**config.mk**
```make
export PLATFORM = asap7
export DESIGN_NAME = nibble_sort_ctrl_flat
export DESIGN_NICKNAME = d
export VERILOG_FILES = /design/src/rtl/nibble_sort_ctrl_if.sv /design/src/rtl/nibble_sort_ctrl.sv /design/src/flat_wrapper.sv
export SDC_FILE = /design/constraint.sdc
export NUM_CORES = 1
export LEC_CHECK = 0
export BUFFER_PORTS_ARGS = -buffer_cell BUFx3_ASAP7_75t_R
export CORE_MARGIN = 2
export CORE_UTILIZATION = 58
export CORNER = TC
export CTS_BUF_LIST = BUFx8_ASAP7_75t_R
export CTS_CLUSTER_SIZE = 10
export DETAILED_ROUTE_END_ITERATION = 7
export PLACE_DENSITY = 0.92
export SLEW_MARGIN = 10
export SYNTH_ARGS = -nofsm -noshare
export SYNTH_HDL_FRONTEND = slang
export SYNTH_SLANG_ARGS = --single-unit
```
**constraint.sdc**
```tcl
# times in ps, capacitances in fF
create_clock -name clk -period 387 [get_ports clk]
set_input_delay 77.4 -clock clk [delete_from_list [all_inputs] [get_ports clk]]
set_output_delay 77.4 -clock clk [all_outputs]
set_load 3 [all_outputs]
```
**src/rtl/nibble_sort_ctrl_if.sv**
```systemverilog
// rtl/nibble_sort_ctrl_if.sv - request, result and comparator bus bundle for nibble_sort_ctrl
//
// Signals:
//   start    request a sort (sampled only while the sequencer is idle)
//   data_in  four 4-bit elements, element k = data_in[4k+3:4k]
//   cmp_num  comparator operand bus {A, B}
//   cmp_sel  comparator function select
//   cmp_res  comparator result (bit 0 only)
//   busy     sort in progress
//   done     one-cycle pulse when sorted is valid
//   sorted   sorted elements, same packing as data_in
//   swaps    swap count of the last completed sort
// Modports: master = sort sequencer, slave = surrounding logic plus comparator.
interface nibble_sort_ctrl_if;
    logic        start;
    logic [15:0] data_in;
    logic [7:0]  cmp_num;
    logic [1:0]  cmp_sel;
    logic [7:0]  cmp_res;
    logic        busy;
    logic        done;
    logic [15:0] sorted;
    logic [2:0]  swaps;

    modport master (
        input  start, data_in, cmp_res,
        output cmp_num, cmp_sel, busy, done, sorted, swaps
    );

    modport slave (
        output start, data_in, cmp_res,
        input  cmp_num, cmp_sel, busy, done, sorted, swaps
    );
endinterface

```
**src/rtl/nibble_sort_ctrl.sv**
```systemverilog
// rtl/nibble_sort_ctrl.sv - four-element nibble bubble sort sharing one external comparator
//
// Parameters:
//   DESCEND  0 = ascending (element 0 smallest), 1 = descending (element 0 largest)
// Ports:
//   clk    rising-edge clock
//   rst_n  asynchronous active-low reset
//   bus    nibble_sort_ctrl_if.master (start/data_in in, comparator bus, busy/done/sorted/swaps out)
// Each of the six compare/swap operations takes two cycles: ISSUE drives the
// operand pair and captures the comparator answer, EVAL applies the swap.
module nibble_sort_ctrl #(
    parameter bit DESCEND = 1'b0
) (
    input  logic                  clk,
    input  logic                  rst_n,
    nibble_sort_ctrl_if.master    bus
);

    typedef enum logic [1:0] {IDLE, ISSUE, EVAL, DONE} state_t;

    state_t      state_q, state_d;
    logic [2:0]  op_q;
    logic [3:0]  elem_q   [4];
    logic [3:0]  elem_swp [4];
    logic        gt_q;
    logic [15:0] sorted_q;
    logic [2:0]  swaps_q;
    logic [1:0]  idx;
    logic [1:0]  idx_nx;
    logic        unused_res;

    // Upper result bits carry nothing for the two functions in use.
    assign unused_res = ^bus.cmp_res[7:1];

    // A > B swaps toward ascending, A < B toward descending; equal never swaps.
    assign bus.cmp_sel = DESCEND ? 2'b10 : 2'b01;
    assign bus.sorted  = sorted_q;
    assign bus.swaps   = swaps_q;

    // Lower element of the pair for each op: three passes of 3, 2, 1 compares.
    always_comb begin
        idx = 2'd0;
        case (op_q)
            3'd1:    idx = 2'd1;
            3'd2:    idx = 2'd2;
            3'd4:    idx = 2'd1;
            default: idx = 2'd0;
        endcase
    end

    assign idx_nx = idx + 2'd1;

    always_comb begin
        for (int k = 0; k < 4; k++) begin
            elem_swp[k] = elem_q[k];
        end
        if (gt_q) begin
            elem_swp[idx]    = elem_q[idx_nx];
            elem_swp[idx_nx] = elem_q[idx];
        end
    end

    always_ff @(posedge clk or negedge rst_n) begin
        if (!rst_n) begin
            state_q <= IDLE;
        end else begin
            state_q <= state_d;
        end
    end

    always_comb begin
        state_d     = state_q;
        bus.cmp_num = 8'h00;
        bus.busy    = 1'b0;
        bus.done    = 1'b0;
        case (state_q)
            IDLE: begin
                if (bus.start) begin
                    state_d = ISSUE;
                end
            end
            ISSUE: begin
                bus.busy    = 1'b1;
                bus.cmp_num = {elem_q[idx], elem_q[idx_nx]};
                state_d     = EVAL;
            end
            EVAL: begin
                bus.busy = 1'b1;
                state_d  = (op_q == 3'd5) ? DONE : ISSUE;
            end
            DONE: begin
                bus.done = 1'b1;
                state_d  = IDLE;
            end
            default: state_d = IDLE;
        endcase
    end

    always_ff @(posedge clk or negedge rst_n) begin
        if (!rst_n) begin
            op_q     <= 3'd0;
            gt_q     <= 1'b0;
            sorted_q <= 16'h0000;
            swaps_q  <= 3'd0;
            for (int k = 0; k < 4; k++) begin
                elem_q[k] <= 4'h0;
            end
        end else begin
            case (state_q)
                IDLE: begin
                    if (bus.start) begin
                        op_q    <= 3'd0;
                        swaps_q <= 3'd0;
                        for (int k = 0; k < 4; k++) begin
                            elem_q[k] <= bus.data_in[4*k +: 4];
                        end
                    end
                end
                ISSUE: begin
                    gt_q <= bus.cmp_res[0];
                end
                EVAL: begin
                    for (int k = 0; k < 4; k++) begin
                        elem_q[k] <= elem_swp[k];
                    end
                    if (gt_q) begin
                        swaps_q <= swaps_q + 3'd1;
                    end
                    if (op_q == 3'd5) begin
                        sorted_q <= {elem_swp[3], elem_swp[2], elem_swp[1], elem_swp[0]};
                    end else begin
                        op_q <= op_q + 3'd1;
                    end
                end
                default: ;
            endcase
        end
    end

endmodule

```
**src/flat_wrapper.sv**
```systemverilog
// flat-port wrapper written by rule: the top's interface ports become plain ports
module nibble_sort_ctrl_flat 
#(
    parameter bit DESCEND = 1'b0
)
  (clk, rst_n, bus_start, bus_data_in, bus_cmp_res, bus_cmp_num, bus_cmp_sel, bus_busy, bus_done, bus_sorted, bus_swaps);
  nibble_sort_ctrl_if bus_i ();
  input  logic clk;
  input  logic rst_n;
  input wire logic [$bits(bus_i.start)-1:0] bus_start;
  input wire logic [$bits(bus_i.data_in)-1:0] bus_data_in;
  input wire logic [$bits(bus_i.cmp_res)-1:0] bus_cmp_res;
  output wire logic [$bits(bus_i.cmp_num)-1:0] bus_cmp_num;
  output wire logic [$bits(bus_i.cmp_sel)-1:0] bus_cmp_sel;
  output wire logic [$bits(bus_i.busy)-1:0] bus_busy;
  output wire logic [$bits(bus_i.done)-1:0] bus_done;
  output wire logic [$bits(bus_i.sorted)-1:0] bus_sorted;
  output wire logic [$bits(bus_i.swaps)-1:0] bus_swaps;
  assign bus_i.start = bus_start;
  assign bus_i.data_in = bus_data_in;
  assign bus_i.cmp_res = bus_cmp_res;
  assign bus_cmp_num = bus_i.cmp_num;
  assign bus_cmp_sel = bus_i.cmp_sel;
  assign bus_busy = bus_i.busy;
  assign bus_done = bus_i.done;
  assign bus_sorted = bus_i.sorted;
  assign bus_swaps = bus_i.swaps;
  nibble_sort_ctrl #(.DESCEND(DESCEND)) u_core (.clk(clk), .rst_n(rst_n), .bus(bus_i));
endmodule
```
==> metrics, run 1 <==
status=finished clean; endpoints failing hold=0; Layout Nets=411; IO Pins=58; Vert. Die Dim=12.3 µm; Synth cell types=35; end of the critical path=bus_cmp_num[3]; Post-synth ARST share=100%; largest area contributor in the netlist=DFFASRHQNx1; achievable clock frequency=2.63 GHz; die area=151 µm²; Critical path origin=u_core.op_q[2]$_DFFE_PN0P_; flop2flop setup slack=71 ps; Pwr Density=21100 mW/mm²; drt via density=7.37; largest vdd supply drop=5.41 mV; reg2reg path depth=7; CP required=310 ps; CORE AREA=66.5 µm²; Remaining DRCs=0; Final Skew=2.83 ps; clock transition at the registers of the reported paths=17 ps; HPWL Detailed=704 µm; Routed WL per cell=2.13 µm; initial DRC count=107; worst hold slack=40.7 ps; IO buf count=48; Slew @ Worst Pin=131 ps; R2R Path End=u_core.bus.sorted[6]$_DFFE_PN0P_; Hold Buf Count CTS=0; post-route cell area=48.1 µm²; WS Path Type=register to output pin; synth warn=1; unrepaired setup endpoints after global routing=true; area fraction of the dominant cell type after synthesis=38.9%; global-route usage over all layers=7.57%; Mapped Area=40.0 µm²; Layout area overhead=20.5%; Post-synth top flop=DFFASRHQNx1; Slew HR=58.9%; worst setup margin=6.52 ps; die extent in x=12.3 µm; TritonCTS Buffers=5; first-pass GRT wire length=1.48 mm; CP endpoint kind=output pin; Worst-Skew Late Latency=49 ps; pre-CTS setup slack=49.0 ps; post-route ant nets=0; total power=1.02 mW; top area cells in the synthesized netlist=DFFASRHQNx1, OA21x2, AO21x1; Max clock buf depth=2; hold crit path type=input port to async pin; Root Driver=BUFx8; startpoint types=register; share of cells above drive strength 1=36.4%; CTS Sinks=41; largest net degree at the start of global routing=42; gpl congestion=0.609; Critical Path AT=303 ps; Area after DPL=46.4 µm²; crit-path max FO=13; Starting Density=60.1%; sequential area share after synthesis=38.9%; H-tree levels=2; # Max-Cap Violations=0; Lkg Pwr=34.4 nW; vias in the first global route=2993; drt pass-1 iters=4; Final setup viols=0; final wirelength=947 µm; #FFs+latches synth=41; TritonCTS clock tree=built; Final Critical Period=380 ps; Vias=3279; placement row count=30; worst r2r src=u_core.op_q[2]$_DFFE_PN0P_; Slew Limit Fails=0; final worst-path cycle share=98.3%; total grt overflow=0; Syn Area/Cell=0.135 µm²; antenna cells=0; Syn Inst Count=296
==> metal layers <==
| layer | vias up | track usage, % | wire length [µm] |
|---|---|---|---|
| M1 | 1160 | - | - |
| M2 | 1741 | 16.0 | 274 |
| M3 | 333 | 15.7 | 485 |
| M4 | 45 | 2.49 | 151 |
| M5 | 0 | 2.49 | 35 |
| M6 | 0 | 0 | 0 |
| M7 | - | 0 | 0 |
==> cells by family after synthesis <==
kind of cell             count (synthesis)  share of synthesized area (%)
AND/OR/NAND/NOR                         77                           17.3
AO/OA/AOI/OAI                          109                           32.5
XOR/XNOR                                 2                          0.876
flip-flops                              41                           38.9
buffers and inverters                   64                           9.81
adder cells (fa/ha/maj)                  1                          0.328
other                                    2                          0.219
==> layout by cell type, fill, tap and decap left out, types with 8 or more instances in the layout <==
master and instances:
BUFx3 58, INVx1 43, TIEHIx1 42, DFFASRHQNx1 41, OA21x2 27, AO21x1 25
NAND2x1 20, NOR2x1 18, OR3x1 12, AO22x1 11, OA22x2 10, OAI22x1 9
AND2x2 8
==> repair_timing <==
item / 4_1_cts / 5_1_grt
setup endpoints to repair: 6 / 8
gates cloned: 0 / 0
pin swaps: 1 / 1
resized for setup: 1 / 4
setup buffers: 1 / 3
==> worst min path at each step <==
stage / startpoint / endpoint / slack (ps) / depth (start not counted)
detailed placement: u_core.bus.sorted[0]$_DFFE_PN0P_ / u_core.bus.sorted[0]$_DFFE_PN0P_ / 57 / 1
floorplan: u_core.bus.sorted[0]$_DFFE_PN0P_ / u_core.bus.sorted[0]$_DFFE_PN0P_ / 55 / 1
global route: rst_n / u_core.bus.sorted[10]$_DFFE_PN0P_ / 44 / 1
finish: rst_n / u_core.bus.sorted[7]$_DFFE_PN0P_ / 41 / 1
global placement: u_core.bus.sorted[0]$_DFFE_PN0P_ / u_core.bus.sorted[0]$_DFFE_PN0P_ / 57 / 1
CTS: rst_n / u_core.bus.sorted[10]$_DFFE_PN0P_ / 45 / 1
==> registers in the layout (all words and copies together), names as in the netlist <==
signal / flops
u_core.elem_q: 16
u_core.bus.swaps: 3
u_core.bus.sorted: 16
u_core.op_q: 3
u_core.state_q: 2
u_core.gt_q: 1
==> report_power, final <==
group	switching, mW	internal [mW]
sequential	0.0638	0.206
clock	0.0445	0.0468
combinational	0.352	0.304
==> metrics by stage <==
stage	util (%)	setup TNS (ps)	cells
2_1_floorplan	-	0	337
3_3_place_gp	69.8	0	433
3_5_place_dp	69.8	0	433
4_1_cts	71.7	0	442
5_1_grt	72.4	-0.665	445
6_report	72.4	0	445
==> cell type report <==
class,instances,area [µm²]
fill,327,18.3
sequential,41,15.5
inverter,44,1.95
tap,60,1.75
timing repair buffer,60,5.37
multi-input combinational,189,20.6
clock buffer,5,0.875
clock inverter,3,0.204
tie,43,1.88
==> cells in the mapped netlist (7+ instances only) <==
| cell type | count |
|---|---|
| INVx1 | 43 |
| AO22x1 | 11 |
| OA22x2 | 10 |
| OA21x2 | 27 |
| BUFx2 | 13 |
| NAND2x1 | 23 |
| AND3x1 | 7 |
| OA211x2 | 7 |
| AO21x1 | 25 |
| OR3x1 | 12 |
| AND2x2 | 8 |
| NOR2x1 | 18 |
| DFFASRHQNx1 | 41 |
| OAI22x1 | 9 |
==> worst max-delay path: stages, from the launching register on <==
cell and delay [ps]:
DFFASRHQNx1 72, BUFx3 41, XNOR2x1 43, OAI22x1 22, AOI221x1 34, NOR2x1 17, BUFx3 23
No activity file was read; power rests on OpenSTA's default activity.
==> run 2: changes to the inputs <==
Settings changed: CORE_UTILIZATION 58 to 60, PLACE_DENSITY 0.92 to 0.94.
Clock period 387 ps to 485 ps, I/O delays scaled along.
==> run 2 against run 1 <==
  * Critical path depth increased by 1
  * Routed wire length decreased by 2.0%
  * Core utilization increased by 1.6 points
  * Die area decreased by 2.2%
  * Global-route usage about the same
  * Combinational power decreased by 26%
  * Sequential share of layout area increased by 0.82 points
  * Flip-flop and latch count unchanged
  * Final cell count decreased by 2.5%
  * Clock power decreased by 25%
==> metrics, run 2 (synthesized netlist as in run 1, its figures left out) <==
WS Path Type=register to output pin; antenna cells=0; Post-CTS Setup Bufs=0; die extent in x=12.2 µm; Final Skew=3.10 ps; IO buf count=48; TNS Setup=0 ps; Starting Density=63.0%; reg2reg path depth=6; Root Driver=BUFx8; Worst-Skew Late Latency=49 ps; total grt overflow=0; startpoint types=register; hold-critical path depth=1; Final Critical Period=439 ps; Slew @ Worst Pin=144 ps; Hold Buf Count CTS=0; initial DRC count=80; Final setup viols=0; vias in the first global route=2871; CTS Sinks=41; largest net degree at the start of global routing=42; TritonCTS Buffers=5; CORE AREA=63.4 µm²; die area=148 µm²; HPWL Detailed=704 µm; endpoints failing hold=0; Critical Path AT=342 ps; crit-path max FO=14; post-route ant nets=0; clock transition at the registers of the reported paths=16 ps; fillers=331; Layout Nets=402; status=finished clean; IO Pins=58; Slew HR=55.0%; Layout area overhead=17.5%; Remaining DRCs=0; placement row count=29; H-tree levels=2; cts repair resizes=0; worst hold slack=57.9 ps; global-route usage over all layers=7.53%; Lkg Pwr=32.7 nW; final worst-path cycle share=90.5%; Routed WL per cell=2.14 µm; drt pass-1 iters=4; Max clock buf depth=2; final wirelength=928 µm; hold crit path type=register to register; largest vdd supply drop=3.89 mV; TritonCTS clock tree=built; first-pass GRT wire length=1.46 mm; # Max-Cap Violations=0; most frequent cells in the layout=BUFx3, INVx1, TIEHIx1; Slew Limit Fails=0; flop2flop setup slack=125 ps; post-layout util=74.0%; commonest non-fill, non-tap cell in the layout=BUFx3; achievable clock frequency=2.28 GHz; CP required=388 ps; Vert. Die Dim=12.2 µm; unrepaired setup endpoints after global routing=false; CP endpoint kind=output pin; share of cells above drive strength 1=33.0%; Vias=3150; Pwr Density=16600 mW/mm²; drt via density=7.26; gpl congestion=0.577
## run 2: final cells by class
type	count	area, µm²	area share [%]
Tie cell	43	1.88	4.01
Clock buffer	5	0.875	1.86
Clock inverter	3	0.131	0.280
Sequential cell	41	15.5	33.1
Tap cell	58	1.69	3.60
Inverter	44	1.95	4.16
Timing Repair Buffer	51	4.46	9.50
Multi-Input combinational cell	189	20.4	43.5
## run 2: worst paths after layout
check / start / endpoint
hold reg to reg: u_core.bus.sorted[0]$_DFFE_PN0P_ / u_core.bus.sorted[0]$_DFFE_PN0P_
min in group asynchronous: rst_n / u_core.bus.sorted[1]$_DFFE_PN0P_
hold / removal: u_core.bus.sorted[0]$_DFFE_PN0P_ / u_core.bus.sorted[0]$_DFFE_PN0P_
max in group asynchronous: rst_n / u_core.bus.sorted[12]$_DFFE_PN0P_
setup / recovery: u_core.op_q[1]$_DFFE_PN0P_ / bus_cmp_num[4]
setup reg to reg: u_core.op_q[1]$_DFFE_PN0P_ / u_core.bus.sorted[2]$_DFFE_PN0P_
## run 2: worst max-delay path, cell delays in order (launching register included)
cell         delay [ps]
DFFASRHQNx1          55
BUFx3                35
INVx1                52
NAND2x1              52
NAND2x1              28
OA21x2               32
NOR2x1               11
BUFx3                24
## run 2: where the power goes
| group | internal, mW | switching [mW] |
|---|---|---|
| Combinational | 0.222 | 0.264 |
| Sequential | 0.165 | 0.0602 |
| Clock | 0.0362 | 0.0320 |
## run 2: metrics by stage
step	total power [mW]	cells	setup WS, ps	cell area, µm²
after floorplan	0.624	337	152	41.8
after global placement	0.699	426	111	45.9
after detailed placement	0.708	426	106	45.9
after CTS	0.776	434	52.5	46.9
after global routing	0.805	434	40.6	46.9
final	0.780	434	45.9	46.9
## run 2: per-layer routing
metal / GRT usage [%] / vias to the layer above / part of all wire [%] / wire, µm
M1: - / 1140 / - / -
M2: 16.1 / 1677 / 31 / 292
M3: 15.3 / 295 / 49 / 453
M4: 3.44 / 38 / 17 / 156
M5: 1.89 / 0 / 2.8 / 26
M6: 0 / 0 / 0 / 0
M7: 0 / - / 0 / 0
==> run 3: changes to the inputs <==
Clock period 485 ps to 537 ps, I/O delays scaled along.
==> run 3 against run 2 <==
  * Register-to-register slack gained 53 ps
  * Die area is the same
  * First-iteration DRC count shrank 3.8%
  * Core utilization grew 0.25 points
  * Clock-buffer cell count grew 1
==> metrics, run 3 (synthesized netlist as in run 1, its figures left out) <==
Final setup viols=0; share of cells above drive strength 1=33.5%; Switch Pwr=323 µW; M4 wire length=138 µm; Max clock buf depth=2; reg2reg path depth=6; H-tree levels=2; IO Pins=58; final worst-path cycle share=85.4%; CP required=430 ps; endpoints failing hold=0; Vias=3149; R2R Path End=u_core.bus.sorted[2]$_DFFE_PN0P_; vias in the first global route=2846; Starting Density=63.0%; Post-CTS Setup Bufs=0; Routed WL per cell=2.11 µm; Root Driver=BUFx8; hold endpoint=u_core.bus.sorted[3]$_DFFE_PN0P_; CTS Sinks=41; sw frac=45.3%; critical path's slowest cell=DFFASRHQNx1; hold path start=u_core.bus.sorted[3]$_DFFE_PN0P_; Final Critical Period=459 ps; crit-path max FO=11; WP buf/inv=1; die area=148 µm²; M2 WL=307 µm; total grt overflow=0; clock transition at the registers of the reported paths=16 ps; DR top layer=M5; Crit path largest cell delay=107 ps; status=finished clean; largest net degree at the start of global routing=42; internal power=389 µW; first-pass GRT wire length=1.46 mm; TritonCTS clock tree=built; TNS Setup=0 ps; worst r2r src=u_core.op_q[1]$_DFFE_PN0P_; Hold Buf Count CTS=0; # Max-Cap Violations=0; placement row count=29; hold crit path type=register to register; Critical Path AT=351 ps; drt pass-1 iters=3; Sequential Power Share=28.2%; WS Path Type=register to output pin; die extent in x=12.2 µm; initial DRC count=77; Slew @ Worst Pin=129 ps; flop2flop setup slack=178 ps; unrepaired setup endpoints after global routing=false; Layout area overhead=17.9%; TritonCTS Buffers=5; most frequent cells in the layout=BUFx3, INVx1, TIEHIx1; top cell family by delay on the critical path=flip-flops; Lkg Pwr=33.0 nW; Remaining DRCs=0; startpoint types=register; Layout Nets=402; Slew Limit Fails=0; achievable clock frequency=2.18 GHz; cts repair resizes=0; Pwr Density=15100 mW/mm²; Area after DPL=45.9 µm²; Cell Chain, Critical Path=XOR2x1 -> NAND2x2 -> OA22x2 -> OA21x2 -> NOR2x1 -> BUFx3; Vert. Die Dim=12.2 µm; post-route cell area=47.1 µm²; final wirelength=917 µm; drt via density=7.26; Worst-Skew Late Latency=48 ps; CORE AREA=63.4 µm²; largest vdd supply drop=3.61 mV; antenna cells=0; post-route ant nets=0; IO buf count=48; gpl congestion=0.574; M3 routed WL=452 µm; Final Skew=2.57 ps; hold-critical path depth=1; commonest non-fill, non-tap cell in the layout=BUFx3; Slew HR=59.6%; global-route usage over all layers=7.48%; clock network power share=9.8%; Comb pwr share=62.1%; CP endpoint kind=output pin; HPWL Detailed=685 µm
-- run 3: how the worst max path moves through the flow --
stage | cells after the start | slack [ps] | from | endpoint
2_1_floorplan | 7 | 193 | u_core.op_q[0]$_DFFE_PN0P_ | bus_cmp_num[7]
3_3_place_gp | 6 | 138 | u_core.op_q[0]$_DFFE_PN0P_ | bus_cmp_num[6]
3_5_place_dp | 6 | 134 | u_core.op_q[0]$_DFFE_PN0P_ | bus_cmp_num[4]
4_1_cts | 6 | 80 | u_core.op_q[0]$_DFFE_PN0P_ | bus_cmp_num[6]
5_1_grt | 6 | 68 | u_core.op_q[0]$_DFFE_PN0P_ | bus_cmp_num[4]
6_report | 6 | 78 | u_core.op_q[0]$_DFFE_PN0P_ | bus_cmp_num[6]
-- run 3: worst reg2reg max path: cells and delay by family (launching register included) --
| family | cells | stage delay [ps] |
|---|---|---|
| and+or+nand+nor | 2 | 138 |
| buffers and inverters | 2 | 88 |
| AOI/OAI and AO/OA | 2 | 61 |
| DFF | 1 | 55 |
-- run 3: through the flow --
step / instances / hold slack [ps] / worst slack, ps / power [mW] / util (%)
finish: 434 / 57.8 / 78.3 / 0.711 / 74.3
global route: 434 / 59.1 / 68.3 / 0.735 / 74.3
CTS: 434 / 57.6 / 79.9 / 0.709 / 74.3
detailed placement: 426 / 57.1 / 134 / 0.639 / 72.4
global placement: 426 / 57.4 / 138 / 0.631 / 72.4
floorplan: 337 / 55.1 / 193 / 0.564 / -
-- run 3: metal layers --
| layer | track usage (%) | vias up |
|---|---|---|
| M4 | 3.52 | 28 |
| M3 | 14.9 | 281 |
| M5 | 1.51 | 0 |
| M1 | - | 1140 |
| M2 | 16.5 | 1700 |
| M6 | 0 | 0 |
| M7 | 0 | - |
-- run 3: final cells by class --
type | count | area (µm²)
timing repair buffer | 51 | 4.46
sequential | 41 | 15.5
clock buffer | 6 | 1.05
inverter | 44 | 1.95
tie | 43 | 1.88
tap | 58 | 1.69
fill | 320 | 16.3
multi-input combinational | 189 | 20.4
clock inverter | 2 | 0.117
-- run 3: power by group through the flow --
stage | combinational, mW | clock (mW) | sequential (mW)
6_report | 0.441 | 0.0695 | 0.200
3_5_place_dp | 0.437 | 0 | 0.201
5_1_grt | 0.459 | 0.0733 | 0.203
4_1_cts | 0.440 | 0.0701 | 0.199
2_1_floorplan | 0.380 | 0 | 0.184
3_3_place_gp | 0.432 | 0 | 0.200
